Note: the PDK is modified. The flow below ran on IHP SG13G2 with a modified .lib file, in which the cells' delays, pin capacitances and power were randomly rescaled. The results are therefore not those of the original IHP SG13G2. The other PDK files (.lef, .gds, wire RC) are unchanged.

===== src/rtl/code_lock_seq_param.sv =====
// rtl/code_lock_seq_param.sv - sequence-code lock with timed OK/ERR and failure lockout (optional CODE_LOCK_PROG_EN)
module code_lock_seq_param #(
    parameter int                             ENTRY_W     = 8,
    parameter int                             N_ENTRIES   = 3,
    parameter logic [N_ENTRIES*ENTRY_W-1:0]   CODE        = 24'hFF00FF,
    parameter int                             MAX_FAIL    = 3,
    parameter int                             SHOW_CYC    = 25000000,
    parameter int                             LOCKOUT_CYC = 0,
    localparam int                            IDX_W       = $clog2(N_ENTRIES + 1),
    localparam int                            FAIL_W      = $clog2(MAX_FAIL + 1)
) (
    input  logic               clk,
    input  logic               rst,
    input  logic               btn_pulse,
    input  logic [ENTRY_W-1:0] code_in,
    input  logic               clr,
`ifdef CODE_LOCK_PROG_EN
    input  logic               prog_req,
`endif
    output logic               ok,
    output logic               err,
    output logic               locked,
    output logic [IDX_W-1:0]   entry_idx,
    output logic [FAIL_W-1:0]  fail_cnt
);

    localparam int CAP_W     = N_ENTRIES * ENTRY_W;
    localparam int DWELL_MAX = (SHOW_CYC > LOCKOUT_CYC) ? SHOW_CYC : LOCKOUT_CYC;
    localparam int DWELL_W   = $clog2(DWELL_MAX + 1);

    localparam logic [DWELL_W-1:0] SHOW_LAST = DWELL_W'(SHOW_CYC - 1);
    localparam logic [DWELL_W-1:0] LOCK_LAST = DWELL_W'((LOCKOUT_CYC > 0) ? (LOCKOUT_CYC - 1) : 0);
    localparam logic [DWELL_W-1:0] DWELL_SAT = DWELL_W'(DWELL_MAX);
    localparam logic [IDX_W-1:0]   IDX_LAST  = IDX_W'(N_ENTRIES - 1);
    localparam logic [IDX_W-1:0]   IDX_FULL  = IDX_W'(N_ENTRIES);
    localparam logic [FAIL_W-1:0]  FAIL_MAX  = FAIL_W'(MAX_FAIL);

`ifdef CODE_LOCK_PROG_EN
    typedef enum logic [2:0] {
        S_IDLE, S_ENTRY, S_CHECK, S_SHOW_OK, S_SHOW_ERR, S_LOCKOUT, S_PROG, S_PROG_ACK
    } state_t;
`else
    typedef enum logic [2:0] {
        S_IDLE, S_ENTRY, S_CHECK, S_SHOW_OK, S_SHOW_ERR, S_LOCKOUT
    } state_t;
`endif

    state_t              state_q, state_d;
    logic [CAP_W-1:0]    cap_q, cap_d, cap_wr;
    logic [IDX_W-1:0]    entry_idx_q, entry_idx_d;
    logic [FAIL_W-1:0]   fail_cnt_q, fail_cnt_d;
    logic [DWELL_W-1:0]  dwell_q, dwell_d;
    logic                ok_q, ok_d;
    logic                err_q, err_d;
    logic                locked_q, locked_d;
    logic [CAP_W-1:0]    code_ref;

`ifdef CODE_LOCK_PROG_EN
    logic [CAP_W-1:0]    code_q, code_d;
    assign code_ref = code_q;
`else
    assign code_ref = CODE;
`endif

    // Capture word with the current slot replaced by the incoming switch word
    always_comb begin
        cap_wr = cap_q;
        for (int i = 0; i < N_ENTRIES; i++) begin
            if (entry_idx_q == IDX_W'(i)) begin
                cap_wr[i*ENTRY_W +: ENTRY_W] = code_in;
            end
        end
    end

    // Next-state and registered-output logic of the lock sequencer
    always_comb begin
        state_d     = state_q;
        cap_d       = cap_q;
        entry_idx_d = entry_idx_q;
        fail_cnt_d  = fail_cnt_q;
        ok_d        = ok_q;
        err_d       = err_q;
        locked_d    = locked_q;
`ifdef CODE_LOCK_PROG_EN
        code_d      = code_q;
`endif
        case (state_q)
            S_IDLE, S_ENTRY: begin
                if (clr) begin
                    // clr aborts an entry in progress; in IDLE it only swallows a same-cycle pulse
                    if (state_q == S_ENTRY) begin
                        entry_idx_d = '0;
                        state_d     = S_IDLE;
                    end
                end else if (btn_pulse) begin
                    cap_d = cap_wr;
                    if (entry_idx_q == IDX_LAST) begin
                        entry_idx_d = IDX_FULL;
                        state_d     = S_CHECK;
                    end else begin
                        entry_idx_d = entry_idx_q + IDX_W'(1);
                        state_d     = S_ENTRY;
                    end
                end
            end
            S_CHECK: begin
                if (cap_q == code_ref) begin
                    state_d    = S_SHOW_OK;
                    ok_d       = 1'b1;
                    fail_cnt_d = '0;
                end else begin
                    state_d = S_SHOW_ERR;
                    err_d   = 1'b1;
                    if (fail_cnt_q != FAIL_MAX) begin
                        fail_cnt_d = fail_cnt_q + FAIL_W'(1);
                    end
                end
            end
            S_SHOW_OK: begin
                if (dwell_q == SHOW_LAST) begin
                    state_d     = S_IDLE;
                    ok_d        = 1'b0;
                    entry_idx_d = '0;
`ifdef CODE_LOCK_PROG_EN
                    if (prog_req) begin
                        state_d = S_PROG;
                        ok_d    = 1'b1;
                    end
`endif
                end
            end
            S_SHOW_ERR: begin
                if (dwell_q == SHOW_LAST) begin
                    err_d       = 1'b0;
                    entry_idx_d = '0;
                    if (fail_cnt_q == FAIL_MAX) begin
                        state_d  = S_LOCKOUT;
                        locked_d = 1'b1;
                    end else begin
                        state_d = S_IDLE;
                    end
                end
            end
            S_LOCKOUT: begin
                // With LOCKOUT_CYC == 0 only rst leaves this state
                if ((LOCKOUT_CYC != 0) && (dwell_q == LOCK_LAST)) begin
                    state_d    = S_IDLE;
                    locked_d   = 1'b0;
                    fail_cnt_d = '0;
                end
            end
`ifdef CODE_LOCK_PROG_EN
            S_PROG: begin
                if (clr) begin
                    state_d     = S_IDLE;
                    ok_d        = 1'b0;
                    entry_idx_d = '0;
                end else if (btn_pulse) begin
                    cap_d = cap_wr;
                    if (entry_idx_q == IDX_LAST) begin
                        code_d      = cap_wr;
                        err_d       = 1'b1;
                        entry_idx_d = IDX_FULL;
                        state_d     = S_PROG_ACK;
                    end else begin
                        entry_idx_d = entry_idx_q + IDX_W'(1);
                    end
                end
            end
            S_PROG_ACK: begin
                state_d     = S_IDLE;
                ok_d        = 1'b0;
                err_d       = 1'b0;
                entry_idx_d = '0;
            end
`endif
            default: begin
                state_d = S_IDLE;
            end
        endcase
    end

    // Shared dwell counter: restarts on every state change and saturates instead of wrapping
    always_comb begin
        if (state_d != state_q) begin
            dwell_d = '0;
        end else if (dwell_q != DWELL_SAT) begin
            dwell_d = dwell_q + DWELL_W'(1);
        end else begin
            dwell_d = dwell_q;
        end
    end

    // State and output registers
    always_ff @(posedge clk) begin
        if (rst) begin
            state_q     <= S_IDLE;
            cap_q       <= '0;
            entry_idx_q <= '0;
            fail_cnt_q  <= '0;
            dwell_q     <= '0;
            ok_q        <= 1'b0;
            err_q       <= 1'b0;
            locked_q    <= 1'b0;
`ifdef CODE_LOCK_PROG_EN
            code_q      <= CODE;
`endif
        end else begin
            state_q     <= state_d;
            cap_q       <= cap_d;
            entry_idx_q <= entry_idx_d;
            fail_cnt_q  <= fail_cnt_d;
            dwell_q     <= dwell_d;
            ok_q        <= ok_d;
            err_q       <= err_d;
            locked_q    <= locked_d;
`ifdef CODE_LOCK_PROG_EN
            code_q      <= code_d;
`endif
        end
    end

    assign ok        = ok_q;
    assign err       = err_q;
    assign locked    = locked_q;
    assign entry_idx = entry_idx_q;
    assign fail_cnt  = fail_cnt_q;

endmodule


===== config.mk =====
export PLATFORM = ihp-sg13g2
export DESIGN_NAME = code_lock_seq_param
export DESIGN_NICKNAME = d
export VERILOG_FILES = /design/src/rtl/code_lock_seq_param.sv
export SDC_FILE = /design/constraint.sdc
export NUM_CORES = 1
export LEC_CHECK = 0
export BUFFER_PORTS_ARGS = -buffer_cell sg13g2_buf_2
export CAP_MARGIN = 10
export CORE_MARGIN = 20
export CORE_UTILIZATION = 47
export DETAILED_ROUTE_END_ITERATION = 10
export LIB_FILES = /design/modified/sg13g2_stdcell_typ_1p20V_25C.lib
export PLACE_DENSITY = 0.66
export SYNTH_ARGS = -nofsm -noshare
export SYNTH_HDL_FRONTEND = slang
export SYNTH_SLANG_ARGS = --single-unit

===== constraint.sdc =====
create_clock -name clk -period 1.1 [get_ports clk]
set_input_delay 0.165 -clock clk [delete_from_list [all_inputs] [get_ports clk]]
set_output_delay 0.165 -clock clk [all_outputs]
set_load 0.02 [all_outputs]

===== ihp-sg13g2_excerpts/config.mk =====
# Some lines of ihp-sg13g2/config.mk
# The design's config.mk overrides what is set with ?=.
export DONT_USE_CELLS += \
sg13g2_lgcp_1 \
sg13g2_sighold \
sg13g2_slgcp_1 \
sg13g2_dfrbp_2
export IO_PLACER_V ?= Metal2
export IO_PLACER_H ?= Metal3
export MIN_ROUTING_LAYER    ?= Metal2
export MAX_ROUTING_LAYER    ?= Metal5

===== ihp-sg13g2_excerpts/tech.lef =====
# Some lines of ihp-sg13g2/lef/sg13g2_tech.lef
LAYER Metal2
  TYPE ROUTING ;
  DIRECTION VERTICAL ;
  PITCH 0.48 ;
  WIDTH 0.20 ;
END Metal2
LAYER Metal3
  TYPE ROUTING ;
  DIRECTION HORIZONTAL ;
  PITCH 0.42 ;
  WIDTH 0.20 ;
END Metal3
LAYER Metal4
  TYPE ROUTING ;
  DIRECTION VERTICAL ;
  PITCH 0.48 ;
  WIDTH 0.20 ;
END Metal4
LAYER Metal5
  TYPE ROUTING ;
  DIRECTION HORIZONTAL ;
  PITCH 0.42 ;
  WIDTH 0.20 ;
END Metal5
# Some lines of ihp-sg13g2/lef/sg13g2_stdcell.lef
SITE CoreSite
  CLASS CORE ;
  SIZE 0.48 BY 3.78 ;
END CoreSite

===== ihp-sg13g2_excerpts/setRC.tcl =====
# Some lines of ihp-sg13g2/setRC.tcl
# Resistance in kohm and capacitance in pF, per um of wire. Final timing uses extracted values instead.
set_layer_rc -layer Metal2 -resistance 2.53519E-03 -capacitance 1.69121E-04
set_layer_rc -layer Metal3 -resistance 1.54329E-03 -capacitance 1.82832E-04
set_layer_rc -layer Metal4 -resistance 6.31424E-04 -capacitance 1.66454E-04
set_layer_rc -layer Metal5 -resistance 6.84051E-04 -capacitance 8.57431E-05
set_wire_rc -signal -resistance 2.07259E-03 -capacitance 1.73072E-04
set_wire_rc -clock -resistance 2.48603E-03 -capacitance 1.44812E-04

===== ihp-sg13g2_excerpts/modified/cells.lib =====
/* modified .lib (not the original values) */
/* An excerpt, not the whole library; the values are the modified ones that the flow read. Cells:
   for some kinds of gate, the type with the most total area after synthesis of run 1. Some cells of
   the worst setup path after synthesis of run 1 are included. Some of that path's arcs have their
   delay table, with only the index points near the path's slews and loads. Of an arc's conditions,
   only those that set its delay on the path are kept. The other tables are samples, cut to their
   first index points. Everything else is left out. */
/* /design/modified/sg13g2_stdcell_typ_1p20V_25C.lib (modified) */
library (sg13g2_stdcell_typ_1p20V_25C) {
  delay_model : table_lookup;
  capacitive_load_unit (1,pf);
  leakage_power_unit : "1pW";
  time_unit : "1ns";
  voltage_unit : "1V";
  nom_voltage : 1.2;
  power_lut_template (POWER_7x7ds1) {
    variable_1 : input_transition_time;
    variable_2 : total_output_net_capacitance;
  }
  lu_table_template (TIMING_DELAY_7x7ds1) {
    variable_1 : input_net_transition;
    variable_2 : total_output_net_capacitance;
  }
  power_lut_template (passive_POWER_7x1ds1) {
    variable_1 : input_transition_time;
  }
  cell (sg13g2_a21oi_1) {
    area : 9.072;
    cell_leakage_power : 98.4502;
    pin (Y) {
      direction : "output";
      function : "!((A1*A2)+B1)";
      max_capacitance : 0.3;
      timing () {
        related_pin : "A1";
        timing_sense : negative_unate;
        timing_type : combinational;
        cell_rise (TIMING_DELAY_7x7ds1) {
          index_1 ("0.0186, 0.0966, 0.174");
          index_2 ("0.001, 0.0234, 0.039");
          values ( \
            "0.0525394, 0.200147, 0.300984", \
            "0.0813655, 0.236501, 0.337813", \
            "0.097145, 0.267066, 0.369667" \
          );
        }
      }
    }
    pin (A1) {
      direction : "input";
      capacitance : 0.00268239;
    }
    pin (A2) {
      direction : "input";
      capacitance : 0.00271405;
    }
    pin (B1) {
      direction : "input";
      capacitance : 0.00256168;
    }
  }
  cell (sg13g2_and2_1) {
    area : 9.072;
    cell_leakage_power : 148.619;
    pin (X) {
      direction : "output";
      function : "(A*B)";
      max_capacitance : 0.3;
      timing () {
        related_pin : "A";
        timing_sense : positive_unate;
        timing_type : combinational;
        cell_rise (TIMING_DELAY_7x7ds1) {
          index_1 ("0.0186, 0.0966, 0.174");
          index_2 ("0.001, 0.0234, 0.039");
          values ( \
            "0.0583418, 0.118872, 0.157331", \
            "0.0866687, 0.148056, 0.186447", \
            "0.105258, 0.167372, 0.205962" \
          );
        }
      }
    }
    pin (A) {
      direction : "input";
      capacitance : 0.00177979;
    }
    pin (B) {
      direction : "input";
      capacitance : 0.00177528;
    }
  }
  cell (sg13g2_buf_8) {
    area : 23.5872;
    cell_leakage_power : 595.713;
    pin (X) {
      direction : "output";
      function : "A";
      max_capacitance : 2.4;
      timing () {
        related_pin : "A";
        timing_sense : positive_unate;
        timing_type : combinational;
        cell_rise (TIMING_DELAY_7x7ds1) {
          index_1 ("0.0186, 0.0966, 0.174");
          index_2 ("0.001, 0.1872");
          values ( \
            "0.0648097, 0.149305", \
            "0.108667, 0.194526", \
            "0.1372, 0.225337" \
          );
        }
      }
    }
    pin (A) {
      direction : "input";
      capacitance : 0.00616736;
    }
  }
  cell (sg13g2_dfrbpq_1) {
    area : 48.9888;
    cell_leakage_power : 944.455;
    pin (Q) {
      direction : "output";
      function : "IQ";
      max_capacitance : 0.3;
      timing () {
        related_pin : "CLK";
        timing_sense : non_unate;
        timing_type : rising_edge;
        cell_rise (TIMING_DELAY_7x7ds1) {
          index_1 ("0.0186, 0.0966");
          index_2 ("0.001, 0.0234");
          values ( \
            "0.114108, 0.161736", \
            "0.141535, 0.189582" \
          );
        }
      }
    }
    pin (CLK) {
      direction : "input";
      capacitance : 0.00232653;
      internal_power () {
        rise_power (passive_POWER_7x1ds1) {
          index_1 ("0.0186, 0.0966, 0.174");
          values ( \
            "0.0107154, 0.0103407, 0.0103663" \
          );
        }
      }
    }
    pin (D) {
      direction : "input";
      capacitance : 0.00119248;
    }
    pin (RESET_B) {
      direction : "input";
      capacitance : 0.00427279;
    }
    ff (IQ,IQN) {
      clear : "RESET_B'";
      clocked_on : "CLK";
      next_state : "D";
    }
  }
  cell (sg13g2_inv_1) {
    area : 5.4432;
    cell_leakage_power : 98.915;
    pin (Y) {
      direction : "output";
      function : "!(A)";
      max_capacitance : 0.3;
      timing () {
        related_pin : "A";
        timing_sense : negative_unate;
        timing_type : combinational;
        cell_rise (TIMING_DELAY_7x7ds1) {
          index_1 ("0.0186, 0.0966");
          index_2 ("0.001, 0.0234, 0.039");
          values ( \
            "0.0162461, 0.0670686, 0.101228", \
            "0.0314684, 0.100629, 0.13615" \
          );
        }
      }
    }
    pin (A) {
      direction : "input";
      capacitance : 0.00194987;
    }
  }
  cell (sg13g2_mux2_1) {
    area : 18.144;
    cell_leakage_power : 418.776;
    pin (X) {
      direction : "output";
      function : "(!S*A0)+(S*A1)";
      max_capacitance : 0.3;
      timing () {
        related_pin : "A0";
        timing_sense : positive_unate;
        timing_type : combinational;
        cell_rise (TIMING_DELAY_7x7ds1) {
          index_1 ("0.0186, 0.0966, 0.174");
          index_2 ("0.001, 0.0234, 0.039");
          values ( \
            "0.068431, 0.1296, 0.168049", \
            "0.0991918, 0.160649, 0.199182", \
            "0.120124, 0.182355, 0.221012" \
          );
        }
      }
      internal_power () {
        related_pin : "S";
        rise_power (POWER_7x7ds1) {
          index_1 ("0.0186, 0.0966, 0.174");
          index_2 ("0.001, 0.0234");
          values ( \
            "0.012889, 0.0134295", \
            "0.0127593, 0.0132724", \
            "0.012715, 0.0131275" \
          );
        }
      }
    }
    pin (A0) {
      direction : "input";
      capacitance : 0.00186297;
    }
    pin (A1) {
      direction : "input";
      capacitance : 0.00193269;
    }
    pin (S) {
      direction : "input";
      capacitance : 0.00338371;
    }
  }
  cell (sg13g2_nand2_1) {
    area : 7.2576;
    cell_leakage_power : 71.4961;
    pin (Y) {
      direction : "output";
      function : "!(A*B)";
      max_capacitance : 0.3;
    }
    pin (A) {
      direction : "input";
      capacitance : 0.00236646;
    }
    pin (B) {
      direction : "input";
      capacitance : 0.00244206;
    }
  }
  cell (sg13g2_nand2b_1) {
    area : 9.072;
    pin (Y) {
      direction : "output";
      function : "!(!A_N*B)";
      max_capacitance : 0.3;
      timing () {
        related_pin : "A_N";
        timing_sense : positive_unate;
        timing_type : combinational;
        cell_fall (TIMING_DELAY_7x7ds1) {
          index_1 ("0.0186, 0.0966, 0.174");
          index_2 ("0.001, 0.0234");
          values ( \
            "0.0563853, 0.142817", \
            "0.0853723, 0.172338", \
            "0.103356, 0.190589" \
          );
        }
      }
    }
    pin (A_N) {
      direction : "input";
      capacitance : 0.00183859;
    }
    pin (B) {
      direction : "input";
      capacitance : 0.0024808;
    }
  }
  cell (sg13g2_nor3_2) {
    area : 16.3296;
    cell_leakage_power : 313.85;
    pin (Y) {
      direction : "output";
      function : "!(A+B+C)";
      max_capacitance : 0.6;
      timing () {
        related_pin : "B";
        timing_sense : negative_unate;
        timing_type : combinational;
        cell_rise (TIMING_DELAY_7x7ds1) {
          index_1 ("0.0186, 0.0966, 0.174");
          index_2 ("0.001, 0.0468");
          values ( \
            "0.0614626, 0.255925", \
            "0.0847814, 0.283564", \
            "0.0986147, 0.308441" \
          );
        }
      }
      internal_power () {
        related_pin : "C";
        rise_power (POWER_7x7ds1) {
          index_1 ("0.0186, 0.0966, 0.174");
          index_2 ("0.001, 0.0468");
          values ( \
            "0.00971104, 0.0110116", \
            "0.00941421, 0.0102583", \
            "0.00986539, 0.00994923" \
          );
        }
      }
    }
    pin (A) {
      direction : "input";
      capacitance : 0.00443496;
    }
    pin (B) {
      direction : "input";
      capacitance : 0.00442889;
    }
    pin (C) {
      direction : "input";
      capacitance : 0.00429032;
    }
  }
  cell (sg13g2_nor4_1) {
    area : 10.8864;
    pin (Y) {
      direction : "output";
      function : "!(A+B+C+D)";
      max_capacitance : 0.3;
      timing () {
        related_pin : "B";
        timing_sense : negative_unate;
        timing_type : combinational;
        cell_fall (TIMING_DELAY_7x7ds1) {
          index_1 ("0.0186, 0.0966, 0.174");
          index_2 ("0.001, 0.0234");
          values ( \
            "0.0287016, 0.0791572", \
            "0.0597196, 0.124232", \
            "0.0782782, 0.159338" \
          );
        }
      }
    }
    pin (A) {
      direction : "input";
      capacitance : 0.0022998;
    }
    pin (B) {
      direction : "input";
      capacitance : 0.00231231;
    }
    pin (C) {
      direction : "input";
      capacitance : 0.00228869;
    }
    pin (D) {
      direction : "input";
      capacitance : 0.00218109;
    }
  }
  cell (sg13g2_o21ai_1) {
    area : 9.072;
    cell_leakage_power : 181.095;
    pin (Y) {
      direction : "output";
      function : "!((A1+A2)*B1)";
      max_capacitance : 0.3;
      timing () {
        related_pin : "B1";
        timing_sense : negative_unate;
        timing_type : combinational;
        when : "(!A1 * A2)";
        cell_rise (TIMING_DELAY_7x7ds1) {
          index_1 ("0.0186, 0.0966");
          index_2 ("0.001, 0.0234");
          values ( \
            "0.027784, 0.110095", \
            "0.0529915, 0.156091" \
          );
        }
      }
    }
    pin (A1) {
      direction : "input";
      capacitance : 0.00242752;
    }
    pin (A2) {
      direction : "input";
      capacitance : 0.00240523;
    }
    pin (B1) {
      direction : "input";
      capacitance : 0.00231093;
    }
  }
  cell (sg13g2_or2_1) {
    area : 9.072;
    cell_leakage_power : 162.002;
    pin (X) {
      direction : "output";
      function : "(A+B)";
      max_capacitance : 0.3;
      timing () {
        related_pin : "A";
        timing_sense : positive_unate;
        timing_type : combinational;
        cell_rise (TIMING_DELAY_7x7ds1) {
          index_1 ("0.0186, 0.0966, 0.174");
          index_2 ("0.001, 0.0234");
          values ( \
            "0.0467844, 0.101543", \
            "0.0776302, 0.132823", \
            "0.0975225, 0.153437" \
          );
        }
      }
    }
    pin (A) {
      direction : "input";
      capacitance : 0.00204906;
    }
    pin (B) {
      direction : "input";
      capacitance : 0.00190661;
    }
  }
  cell (sg13g2_tiehi) {
    area : 7.2576;
    cell_leakage_power : 62.7114;
    pin (L_HI) {
      direction : "output";
      function : "1";
    }
  }
  cell (sg13g2_xor2_1) {
    area : 14.5152;
    cell_leakage_power : 347.456;
    pin (X) {
      direction : "output";
      function : "(A^B)";
      max_capacitance : 0.3;
      timing () {
        related_pin : "A";
        timing_sense : non_unate;
        timing_type : combinational;
        cell_rise (TIMING_DELAY_7x7ds1) {
          index_1 ("0.0186, 0.0966");
          index_2 ("0.001, 0.0234");
          values ( \
            "0.0616625, 0.2002", \
            "0.0917066, 0.234955" \
          );
        }
      }
    }
    pin (A) {
      direction : "input";
      capacitance : 0.00396424;
    }
    pin (B) {
      direction : "input";
      capacitance : 0.00354357;
    }
  }
}

(results with the modified .lib)
# Yosys cells after proc, flatten, opt, wreduce, memory -nomap -nowiden
# Index checks and enable logic that the tools add are counted.
[totals]
ff_bits = 59
in_bits = 12
elab_cells = 73
out_inout_bits = 7
[op_classes]
reduce_logical = 17
n_mux = 22
eq_ne = 20
n_bitwise = 1
n_addsub = 3
[ops]
columns = ["cell", "count"]
rows = [
  ["$add A25 B1 Y25 const B", 1],
  ["$eq A25 B25 Y1 const B", 1],
  ["$ne A25 B25 Y1 const B", 1],
  ["$eq A24 B24 Y1 const B", 1],
  ["$mux W3", 7],
  ["$mux W2", 8],
  ["$reduce_and A4 Y1", 4],
  ["$pmux W3 S5", 1],
  ["$ne A2 B2 Y1 const B", 5],
  ["$reduce_and A3 Y1", 3],
  ["$reduce_bool A2 Y1", 4],
  ["$eq A3 B2 Y1 const B", 2],
  ["$eq A3 B3 Y1 const B", 2],
  ["$ne A3 B3 Y1 const B", 2],
  ["$reduce_or A2 Y1", 3],
  ["$add A2 B1 Y2 const B", 2],
  ["$eq A2 B2 Y1 const B", 2],
  ["$pmux W1 S2", 2],
  ["$pmux W2 S2", 1],
  ["$eq A3 B1 Y1 const B", 1],
  ["$logic_not A3 Y1", 1],
  ["$mux W1", 3],
  ["$ne A3 B3 Y1", 1],
  ["$eq A2 B1 Y1 const B", 1],
  ["other kinds (4)", 4],
]

# Logic depth before layout (Yosys ltp)
# Gate-level depths: netlist of run 1.
[logic_depth]
depth_word = 7
ltp_mapped = 8
depth_no_buf = 5

# Least setup slack after synthesis of run 1
# Ideal clock, no wire load.
[synth_path]
path_kind = "input-to-reg"
start = "input clr"
end = "register dwell_q[6]"
setup_time_ns = 0.086
t_required_ns = 1.014
t_arrival_ns = 0.896
n_path_buf = 3
slack_ns = 0.117
stages = 8
cell_sequence = "buf_4 > nand2b_1 > nor3_2 > nor4_1 > o21ai_1 > buf_8 > buf_8 > nor3_2"
[synth_via]
elab_chain_len = 4
[synth_rtl]
columns = ["item", "line", "text"]
rows = [
  ["from (decl)", "16", "input logic clr,"],
  ["$mux W3", "89", "if (clr) begin"],
  ["$pmux W3 S5", "87", "case (state_q)"],
  ["$ne A3 B3 Y1", "185", "if (state_d != state_q) begin"],
  ["$reduce_or A2 Y1 (no source line)", "n/a", ""],
  ["to (signal assigned)", "213", "dwell_q <= dwell_d;"],
  ["to (decl)", "52", "logic [DWELL_W-1:0] dwell_q, dwell_d;"],
]
# Every way passes these cells.
# A chain may end at the register's enable or synchronous reset.

# Final worst setup path of run 1
[layout_path]
start = "register entry_idx_q[0], in the netlist entry_idx[0]"
end = "register dwell_q[17]"
[layout_via]
elab_chain_len = 7
[layout_rtl]
columns = ["item", "line", "text"]
rows = [
  ["from (decl)", "50", "logic [IDX_W-1:0] entry_idx_q, entry_idx_d;"],
  ["from (signal assigned)", "211", "entry_idx_q <= entry_idx_d;"],
  ["$eq A2 B2 Y1", "97", "if (entry_idx_q == IDX_LAST) begin"],
  ["$mux W2", "97", ""],
  ["$mux W3", "95", "end else if (btn_pulse) begin"],
  ["$mux W3", "89", ""],
  ["$pmux W3 S5", "87", ""],
  ["$ne A3 B3 Y1", "185", ""],
  ["$reduce_or A2 Y1 (no source line)", "n/a", ""],
]
# Every way passes these cells.

# The excerpt's cells in the synthesized netlist of run 1
[synth_cell_usage]
columns = ["lib_cell", "count", "total_area_um2"]
rows = [
  ["dfrbpq_1", 59, 2890.3],
  ["nor3_2", 22, 359.3],
  ["mux2_1", 17, 308.4],
  ["xor2_1", 18, 261.3],
  ["nand2_1", 28, 203.2],
  ["a21oi_1", 20, 181.4],
  ["and2_1", 13, 117.9],
  ["buf_8", 5, 117.9],
  ["nor4_1", 8, 87.1],
  ["nand2b_1", 8, 72.6],
  ["o21ai_1", 4, 36.3],
  ["or2_1", 4, 36.3],
  ["inv_1", 3, 16.3],
  ["tiehi", 1, 7.3],
  ["types not in the excerpt (18)", 107, 1153.8],
  ["all cells", 317, 5849.5],
]

# Slew, load and delay along the worst setup path after synthesis of run 1
# Ideal clock, no wire load.
[synth_launch]
path_kind = "input-to-reg"
port_arrival_ns = 0.1650
[synth_path_arcs]
columns = ["lib_cell", "pins", "edge_in_out", "input_slew_ns", "fanout", "output_load_pF", "cell_delay_ns", "t_out_ns"]
rows = [
  ["buf_4", "A to X", "fall to fall", 0.0000, 8, 0.0180, 0.0757, 0.2407],
  ["nand2b_1", "A_N to Y", "fall to fall", 0.0326, 3, 0.0093, 0.0937, 0.3344],
  ["nor3_2", "B to Y", "fall to rise", 0.0610, 9, 0.0226, 0.1670, 0.5014],
  ["nor4_1", "B to Y", "rise to fall", 0.1728, 1, 0.0022, 0.0825, 0.5839],
  ["o21ai_1", "B1 to Y", "fall to rise", 0.0516, 1, 0.0063, 0.0599, 0.6437],
  ["buf_8", "A to X", "rise to rise", 0.1093, 7, 0.0261, 0.1250, 0.7687],
  ["buf_8", "A to X", "rise to rise", 0.0355, 10, 0.0438, 0.0938, 0.8625],
  ["nor3_2", "A to Y", "rise to fall", 0.0415, 1, 0.0012, 0.0337, 0.8962],
]
[synth_path_end]
t_arrival_ns = 0.8962
t_required_ns = 1.0135
slack_ns = 0.1174

(results with the modified .lib)
==> results of run 1 <==
report_power, final:
| part | total [W] | switching [W] | internal, W |
|---|---|---|---|
| clock network | 0.00202 | 0.000545 | 0.00148 |
| logic | 0.000273 | 0.000112 | 0.000161 |
| registers | 0.00287 | 0.0000112 | 0.00286 |
cell type report:
type / count / area (sq um)
clock buffer: 22 / 464
fill: 612 / 4430
inverter: 3 / 16.3
multi-input combinational: 235 / 2690
sequential: 59 / 2890
tie: 59 / 428
timing repair buffer: 90 / 871
placed cells by master, fill, tap and decap left out, drive strengths merged, types with 17 or more instances in the layout:
cell type,instances
nor2b,27
xor2,18
tiehi,59
mux2,17
nor3,31
a21oi,20
nand2,28
buf,105
dfrbpq,59
final timing paths:
kind | from | end | cells after the start
setup / recovery | entry_idx[0] | dwell_q[17] | 7
hold / removal | code_in[0] | cap_q[16] | 3
setup reg to reg | entry_idx[0] | dwell_q[17] | 7
hold reg to reg | err | err | 2
layer usage:
layer   global-route usage  wire, um  vias up  share of wire
Metal5                   0         0        -              0
Metal4                   0       178        0          0.019
Metal3              0.0928      4130       38           0.44
Metal2               0.144      5000     1096           0.54
Metal1                   -         -     1388              -
worst min-delay path: stages:
cell and delay, ns:
buf_2 0.08, nand2_1 0.04, a21oi_1 0.06
through the flow:
step / setup slack [ns] / TNS [ns] / cell area [sq um] / std cells / utilization
floorplan: 0.117 / 0 / 6270 / 375 / -
global placement: -0.0754 / -1.24 / 6520 / 426 / 0.553
detailed placement: -0.0899 / -1.80 / 6520 / 426 / 0.553
CTS: 0.000159 / 0 / 7090 / 455 / 0.602
global route: -0.0431 / -0.114 / 7360 / 468 / 0.625
finish: 0.0476 / 0 / 7360 / 468 / 0.625
cell families (layout without fill, tap and decap cells):
group	Yosys count	in the layout	share of synthesized area
AO/OA/AOI/OAI	30	30	0.0493
other	1	59	0.00124
AND/OR/NAND/NOR	164	164	0.288
buffers and inverters	22	115	0.0555
XOR/XNOR	24	24	0.0596
multiplexers	17	17	0.0527
flip-flops	59	59	0.494
synth_stat cells, drive strengths merged:
cell	instances
tiehi	1
a22oi	3
nand2	28
nand3	9
or3	3
nand3b	3
nand2b	8
dfrbpq	59
nand4	13
nor3	31
mux2	17
xor2	18
buf	19
xnor2	6
a21oi	20
and4	4
and2	13
or2	4
nor2	10
and3	2
nor2b	27
o21ai	4
nor4	9
a21o	3
inv	3
state kept, by name, summed over array words and instances, names as in the netlist:
register,count
ok,1
entry_idx,2
locked,1
fail_cnt,2
cap_q,24
state_q,3
dwell_q,25
err,1
repair_timing:
| item | 4_1_cts | 5_1_grt |
|---|---|---|
| pin swaps | 0 | 7 |
| hold endpoints to repair | 5 | 2 |
| gates cloned | 0 | 0 |
| setup buffers | 2 | 11 |
| setup endpoints to repair | 24 | 32 |
| gates resized for setup | 5 | 26 |
| hold buffers | 5 | 2 |
==> results.py, run 1 <==
metrics = {
    "status": {
        "run_status": "complete, but fails checks",
        "violated_checks": "fanout limit",
    },
    "yosys": {
        "yosys_warnings": 1,
        "yosys-top-cells-area": "dfrbpq_1, nor3_2, mux2_1, xor2_1, nor2b_1",
        "synth.avg_cell_area_sq_um": 18.5,
        "synth.ff_latch_count": 59,
        "synthDominantAreaCellType": "dfrbpq_1",
        "netlist_area_sq_mm": 0.00585,
        "synthDistinctLibCells": 32,
        "synth_seq_area_share": 0.494,
        "number_of_cells_produced_by_synthesis": 317,
        "yosys.area.top_type_share": 0.494,
    },
    "detailed_routing": {
        "detail_route.wirelength_mm": 9.30,
        "iteration_0_drc_count_of_the_detailed_router": 104,
        "postRouteAntennaNets": 0,
        "wl_per_cell_um": 19.9,
        "drc": 0,
        "via_per_inst": 5.39,
        "firstDrtPassIters": 4,
        "routed-via-count": 2522,
    },
    "clock_network": {
        "tritoncts": "built",
        "clk_path_buf_depth": 2,
        "clkSinkCount": 59,
        "clock-root-buffer": "buf_4",
        "cts.reportedPaths.clkPinSlew_ns": 0.03,
        "cts_inserted_buffers": 17,
        "worstSkewPairLatency_ns": 0.35,
        "h-tree-depth": 4,
    },
    "critical_path": {
        "r2r_setup_slack_ns": 0.05,
        "setup_cp_type": "reg2reg",
        "timing.critical_path.slowest_cell_delay_ns": 0.22,
        "worst_ep_arrival_time_ns": 1.32,
        "endpoint_required_time_on_the_critical_path_ns": 1.36,
        "cp_num_buf_inv": 2,
        "worst_setup_path_end_kind": "flop",
        "critical_path_cell_by_cell": "nand2b_2 > buf_1 > o21ai_1 > a21o_1 > and4_2 > buf_8 > nor3_2",
        "critPathSlowestCell": "and4_2",
        "worst_path_dominant_cell_family": "simple AND/OR/NAND/NOR gates",
        "critical_path_peak_fanout": 6,
        "start_kind": "flop",
    },
    "floorplanning": {
        "die_width_um": 152,
        "die-area_sq_mm": 0.0230,
        "core.rowCount": 28,
        "tapCellCount": 0,
        "core_sq_mm": 0.0118,
        "fp.dieH_um": 152,
        "initial_core_utilization": 0.496,
        "pin_count": 19,
    },
    "layout": {
        "num-nets-final": 477,
        "synthToLayoutAreaGrowth_pct": 25.8,
        "layout-drive-gt1-share": 0.199,
        "antenna-diode-count": 0,
    },
    "global_route": {
        "overflow_left_after_global_routing": 0,
        "number_of_antenna_violations_at_the_first_check_in_global_routing": 0,
        "largest_net_degree_at_the_start_of_global_routing": 17,
        "grt_pass1_wl_mm": 15.1,
        "grt_util_all_layers": 0.0578,
        "first_global_vias": 2639,
    },
    "timing": {
        "min_period_ns": 1.05,
        "pins_over_their_fanout_limit": 1,
        "max_freq_mhz": 950,
        "timing.max_slew.rel_slack": 0.929,
        "timing.clock.skew_ns": 0.00449,
        "rsz_0062_raised_after_global_routing": "true",
        "worst_pin_slew_ns": 0.177,
        "final_slew_violations": 0,
        "timing.final.setup_violations": 0,
        "holdWs_ns": 0.0222,
        "timing_hold_violations_final": 0,
        "layout_worst_path_cycle_share": 0.957,
    },
    "job": {
        "cap_violations": 0,
    },
    "power": {
        "vdd_ir_drop_max_uv": 8950,
        "finalPower_w": 0.00517,
        "power_density_mw_per_mm2": 702,
        "total_leakage_power_nw": 369,
    },
    "place": {
        "post-dp-hpwl_mm": 6.95,
        "place_congestion": 0.502,
        "io_buffer_count": 18,
    },
    "min_path": {
        "hold_class": "in2reg",
    },
}
Note: power is estimated with default switching activity, not from simulation.
==> run 2, diff against run 1 <==
--- a/config.mk
+++ b/config.mk
@@ -10,6 +10,7 @@
 export CORE_MARGIN = 20
 export CORE_UTILIZATION = 47
 export DETAILED_ROUTE_END_ITERATION = 10
+export GPL_TIMING_DRIVEN = 0
 export LIB_FILES = /design/modified/sg13g2_stdcell_typ_1p20V_25C.lib
 export PLACE_DENSITY = 0.66
 export SYNTH_ARGS = -nofsm -noshare
(results with the modified .lib)
==> results.py, run 2 (synthesis gave the netlist of run 1 again) <==
metrics = {
    "status": {
        "run_status": "complete, but fails checks",
        "violated_checks": "fanout limit",
    },
    "critical_path": {
        "worst_setup_path_end_kind": "flop",
        "timing.rr.start": "dwell_q[20]",
        "worstReg2RegEnd": "dwell_q[14]",
        "logic_depth_of_the_worst_register_to_register_path": 8,
        "start_kind": "flop",
        "r2r_setup_slack_ns": 0.05,
        "worst_ep_arrival_time_ns": 1.32,
        "setup_cp_type": "reg2reg",
        "endpoint_required_time_on_the_critical_path_ns": 1.37,
        "critical_path_peak_fanout": 8,
    },
    "timing": {
        "worst_pin_slew_ns": 0.255,
        "final_slew_violations": 0,
        "timing_hold_violations_final": 0,
        "rsz_0062_raised_after_global_routing": "true",
        "totalNegativeSetupSlack_ns": 0,
        "holdWs_ns": 0.00764,
        "timing.clock.skew_ns": 0.00441,
        "min_period_ns": 1.05,
        "layout_worst_path_cycle_share": 0.959,
        "pins_over_their_fanout_limit": 1,
        "timing.max_slew.rel_slack": 0.898,
        "max_freq_mhz": 948,
        "timing.final.setup_violations": 0,
    },
    "min_path": {
        "hold_class": "in2reg",
        "holdPathEnd": "cap_q[20]",
        "hold_depth": 3,
        "holdCritStartpoint": "code_in[4]",
    },
    "power": {
        "finalPower_w": 0.00524,
        "clock_power_share": 0.386,
        "total_leakage_power_nw": 365,
        "netSwitchingPower_w": 0.000682,
        "power_density_mw_per_mm2": 686,
        "vdd_ir_drop_max_uv": 6420,
        "power_frac_comb": 0.065,
        "sequentialPowerShare": 0.549,
        "power_report.internal_total_w": 0.00456,
        "switching_share": 0.130,
    },
    "layout": {
        "fillCellCount": 558,
        "layout.cells.most_common": "tiehi",
        "multiInputGateArea_sq_mm": 0.00274,
        "num-nets-final": 468,
        "registers.top_by_ff_count": "dwell_q",
        "synthToLayoutAreaGrowth_pct": 30.7,
        "highest_count_cells_in_the_layout_ignoring_fill_and_taps": "tiehi, dfrbpq_1, buf_1, nand2_1, nor2b_1",
        "layout_top_registers": "dwell_q (25), cap_q (24), state_q (3)",
        "post-route-util": 0.649,
        "seqCellArea_sq_mm": 0.00292,
        "stdcell_area_sq_mm": 0.00764,
        "layout-drive-gt1-share": 0.251,
        "largest_register_ff_count": 25,
        "antenna-diode-count": 0,
    },
    "global_route": {
        "grt_pass1_wl_mm": 16.1,
        "grt_util_all_layers": 0.0617,
        "overflow_left_after_global_routing": 0,
        "largest_net_degree_at_the_start_of_global_routing": 17,
        "first_global_vias": 2610,
        "number_of_antenna_violations_at_the_first_check_in_global_routing": 0,
    },
    "floorplanning": {
        "fp.dieH_um": 152,
        "die-area_sq_mm": 0.0230,
        "tapCellCount": 0,
        "pin_count": 19,
        "die_width_um": 152,
        "core_sq_mm": 0.0118,
        "core.rowCount": 28,
        "initial_core_utilization": 0.496,
    },
    "detailed_routing": {
        "wl_per_cell_um": 22.6,
        "postRouteAntennaNets": 0,
        "via_per_inst": 5.73,
        "wl_metal4_um": 355,
        "iteration_0_drc_count_of_the_detailed_router": 110,
        "detail_route.wirelength_mm": 10.4,
        "metal3WireLength_mm": 4.32,
        "drc": 0,
        "routed-via-count": 2628,
        "wl_metal2_mm": 5.66,
        "firstDrtPassIters": 4,
    },
    "clock_network": {
        "cts_inserted_buffers": 17,
        "h-tree-depth": 4,
        "cts.reportedPaths.clkPinSlew_ns": 0.04,
        "clkSinkCount": 59,
        "clock-root-buffer": "buf_4",
        "worstSkewPairLatency_ns": 0.35,
        "clk_path_buf_depth": 2,
        "tritoncts": "built",
    },
    "place": {
        "io_buffer_count": 16,
        "post-dp-hpwl_mm": 6.99,
        "total_cell_area_at_the_placement_stage_sq_mm": 0.00652,
        "place_congestion": 0.500,
    },
    "job": {
        "cap_violations": 0,
    },
}
==> run 2: worst max path at each step <==
stage / startpoint / to / slack [ns] / cells past startpoint
after CTS: entry_idx[0] / dwell_q[7] / 0.002 / 8
final: dwell_q[20] / dwell_q[14] / 0.05 / 8
after global routing: entry_idx[0] / dwell_q[14] / -0.04 / 8
after floorplan: clr / dwell_q[6] / 0.12 / 8
after detailed placement: dwell_q[16] / dwell_q[21] / -0.36 / 8
after global placement: clr / dwell_q[13] / -0.1 / 8
==> run 2: layout make-up <==
type / instances / area share
Multi-Input combinational cell: 235 / 0.358
Buffer: 16 / 0.0430
Inverter: 3 / 0.00214
Timing Repair Buffer: 65 / 0.0987
Sequential cell: 59 / 0.381
Tie cell: 59 / 0.0560
Clock buffer: 22 / 0.0608
==> run 2: metal layers <==
metal / share of wire / GRT usage / up-vias
Metal5: 0.00058 / 0 / -
Metal4: 0.034 / 0.000987 / 2
Metal3: 0.42 / 0.0945 / 51
Metal2: 0.55 / 0.159 / 1203
Metal1: - / - / 1372
==> run 2: critical path, cell delays in order, from the launching register on <==
cell      delay [ns]
dfrbpq_1        0.15
and3_1          0.14
nand2_1         0.07
nor4_2          0.14
and4_1          0.16
buf_8           0.10
buf_16          0.08
buf_8           0.09
nor3_2          0.04
==> run 2: power groups by stage <==
stage | Combinational, W | Clock [W] | Sequential [W]
finish | 0.000340 | 0.00202 | 0.00288
global route | 0.000365 | 0.00215 | 0.00288
CTS | 0.000293 | 0.00205 | 0.00288
detailed placement | 0.000245 | 0 | 0.00291
global placement | 0.000236 | 0 | 0.00291
floorplan | 0.000184 | 0 | 0.00291
==> run 2: repair_timing <==
action,CTS,global route
setup endpoints to repair,44,43
gates resized for setup,27,37
pin swaps,8,28
setup buffers,11,18
hold endpoints to repair,3,3
hold buffers,3,3
==> run 2: through the flow <==
| step | setup slack, ns | instances |
|---|---|---|
| after floorplan | 0.117 | 375 |
| after global placement | -0.0953 | 391 |
| after detailed placement | -0.363 | 405 |
| after CTS | 0.00163 | 439 |
| after global routing | -0.0394 | 459 |
| final | 0.0454 | 459 |
==> run 3, diff against run 2 <==
--- a/config.mk
+++ b/config.mk
@@ -8,11 +8,11 @@
 export BUFFER_PORTS_ARGS = -buffer_cell sg13g2_buf_2
 export CAP_MARGIN = 10
 export CORE_MARGIN = 20
-export CORE_UTILIZATION = 47
+export CORE_UTILIZATION = 60
 export DETAILED_ROUTE_END_ITERATION = 10
 export GPL_TIMING_DRIVEN = 0
 export LIB_FILES = /design/modified/sg13g2_stdcell_typ_1p20V_25C.lib
-export PLACE_DENSITY = 0.66
+export PLACE_DENSITY = 0.81
 export SYNTH_ARGS = -nofsm -noshare
 export SYNTH_HDL_FRONTEND = slang
 export SYNTH_SLANG_ARGS = --single-unit
(results with the modified .lib)
==> results.py, run 3 (synthesis gave the netlist of run 1 again) <==
metrics = {
    "status": {
        "run_status": "complete, but fails checks",
        "violated_checks": "fanout limit, setup timing",
    },
    "layout": {
        "stdcell_area_sq_mm": 0.00770,
        "registers.top_by_ff_count": "dwell_q",
        "highest_count_cells_in_the_layout_ignoring_fill_and_taps": "tiehi, dfrbpq_1, buf_1, nand2_1, nor2b_1",
        "largest_register_ff_count": 25,
        "layout-drive-gt1-share": 0.239,
        "synthToLayoutAreaGrowth_pct": 31.6,
        "antenna-diode-count": 0,
        "layout_top_registers": "dwell_q (25), cap_q (24), state_q (3)",
        "fillCellCount": 316,
        "number_of_non_filler_instances_in_the_completed_layout": 465,
        "layout.cells.most_common": "tiehi",
        "num-nets-final": 474,
    },
    "min_path": {
        "holdCritStartpoint": "code_in[2]",
        "hold_class": "in2reg",
    },
    "detailed_routing": {
        "wl_metal2_mm": 5.85,
        "metal3WireLength_mm": 4.16,
        "via_per_inst": 5.72,
        "iteration_0_drc_count_of_the_detailed_router": 249,
        "routed-via-count": 2658,
        "detail_route.wirelength_mm": 10.5,
        "drc": 0,
        "wl_per_cell_um": 22.6,
        "firstDrtPassIters": 4,
        "wl_metal4_um": 509,
        "postRouteAntennaNets": 0,
    },
    "timing": {
        "timing.clock.skew_ns": 0.00363,
        "timing.max_slew.rel_slack": 0.895,
        "worst_pin_slew_ns": 0.264,
        "totalNegativeSetupSlack_ns": -0.0193,
        "timing.final.setup_violations": 2,
        "rsz_0062_raised_after_global_routing": "true",
        "timing_hold_violations_final": 0,
        "max_freq_mhz": 897,
        "min_period_ns": 1.11,
        "pins_over_their_fanout_limit": 1,
        "holdWs_ns": 0.0252,
        "final_slew_violations": 0,
        "postLayoutSetupSlackWorst_ns": -0.0145,
        "layout_worst_path_cycle_share": 1.01,
    },
    "place": {
        "place_congestion": 0.462,
        "io_buffer_count": 16,
        "dp_cells": 405,
        "total_cell_area_at_the_placement_stage_sq_mm": 0.00652,
        "post-dp-hpwl_mm": 6.75,
    },
    "power": {
        "vdd_ir_drop_max_uv": 5040,
        "power_report.internal_total_w": 0.00457,
        "sequentialPowerShare": 0.551,
        "netSwitchingPower_w": 0.000660,
        "switching_share": 0.126,
        "power_density_mw_per_mm2": 679,
        "clock_power_share": 0.381,
        "power_frac_comb": 0.068,
        "total_leakage_power_nw": 203,
    },
    "clock_network": {
        "tritoncts": "built",
        "cts_inserted_buffers": 17,
        "cts.reportedPaths.clkPinSlew_ns": 0.03,
        "clock-root-buffer": "buf_4",
        "h-tree-depth": 4,
        "clkSinkCount": 59,
        "worstSkewPairLatency_ns": 0.34,
        "clk_path_buf_depth": 2,
    },
    "global_route": {
        "grt_pass1_wl_mm": 15.9,
        "largest_net_degree_at_the_start_of_global_routing": 17,
        "grt_util_all_layers": 0.0732,
        "first_global_vias": 2605,
        "number_of_antenna_violations_at_the_first_check_in_global_routing": 0,
        "overflow_left_after_global_routing": 0,
    },
    "critical_path": {
        "worstReg2RegEnd": "dwell_q[19]",
        "crit_path_start": "dwell_q[2]",
        "start_kind": "flop",
        "timing.critical_path.to": "dwell_q[19]",
        "worst_setup_path_end_kind": "flop",
        "endpoint_required_time_on_the_critical_path_ns": 1.35,
        "r2r_setup_slack_ns": -0.01,
        "worst_ep_arrival_time_ns": 1.36,
        "timing.rr.start": "dwell_q[2]",
        "logic_depth_of_the_worst_register_to_register_path": 6,
        "critical_path_peak_fanout": 6,
        "setup_cp_type": "reg2reg",
    },
    "floorplanning": {
        "fp.dieH_um": 139,
        "die-area_sq_mm": 0.0192,
        "die_width_um": 139,
        "core_sq_mm": 0.00930,
        "core.rowCount": 25,
        "tapCellCount": 0,
        "pin_count": 19,
        "initial_core_utilization": 0.629,
    },
    "job": {
        "cap_violations": 0,
    },
}
-- run 3: cell count changes in the layout (fill, tap and decap cells not counted), sizes merged --
| cell | before | now |
|---|---|---|
| buf | 97 | 103 |
-- run 3: worst min-delay path by stage --
stage,to,cells past startpoint
after floorplan,dwell_q[0],1
after global placement,err,2
after detailed placement,err,2
after CTS,cap_q[20],3
after global routing,cap_q[18],3
final,cap_q[18],3
-- run 3: final cells by class --
cell class                 instances  area (sq um)  area share
timing repair buffer              71           835       0.108
buffer                            16           345      0.0448
inverter                           3          16.3     0.00212
clock buffer                      22           464      0.0603
tie                               59           428      0.0556
sequential                        59          2910       0.378
multi-input combinational        235          2700       0.351
-- run 3: critical path: stages (launching register included) --
cell	delay, ns
dfrbpq_2	0.15
nand4_1	0.14
nor3_2	0.21
buf_8	0.15
nand4_1	0.13
xor2_1	0.15
nor3_2	0.09
-- run 3: timing repair --
action,in CTS,in global routing
endpoints found under the setup margin,43,49
pin swaps,21,30
cloned,0,0
setup buffers,13,23
hold buffers,2,4
endpoints found under the hold margin,2,4
gates resized for setup,34,29
-- run 3: layer usage --
metal,part of all wire,track usage
Metal5,0,0
Metal3,0.40,0.107
Metal2,0.56,0.196
Metal4,0.048,0.00193
-- run 3: power by group through the flow --
stage	registers, W	logic [W]	clock network, W
after floorplan	0.00291	0.000184	0
after global placement	0.00291	0.000233	0
after detailed placement	0.00291	0.000244	0
after CTS	0.00288	0.000310	0.00202
after global routing	0.00288	0.000376	0.00210
final	0.00288	0.000353	0.00199
-- run 3: through the flow --
step	util	total power [W]	setup slack, ns
after detailed placement	0.701	0.00315	-0.391
after global placement	0.690	0.00314	-0.0721
after global routing	0.828	0.00536	-0.0782
after floorplan	-	0.00309	0.117
after CTS	0.788	0.00521	-0.00860
final	0.828	0.00523	-0.0145
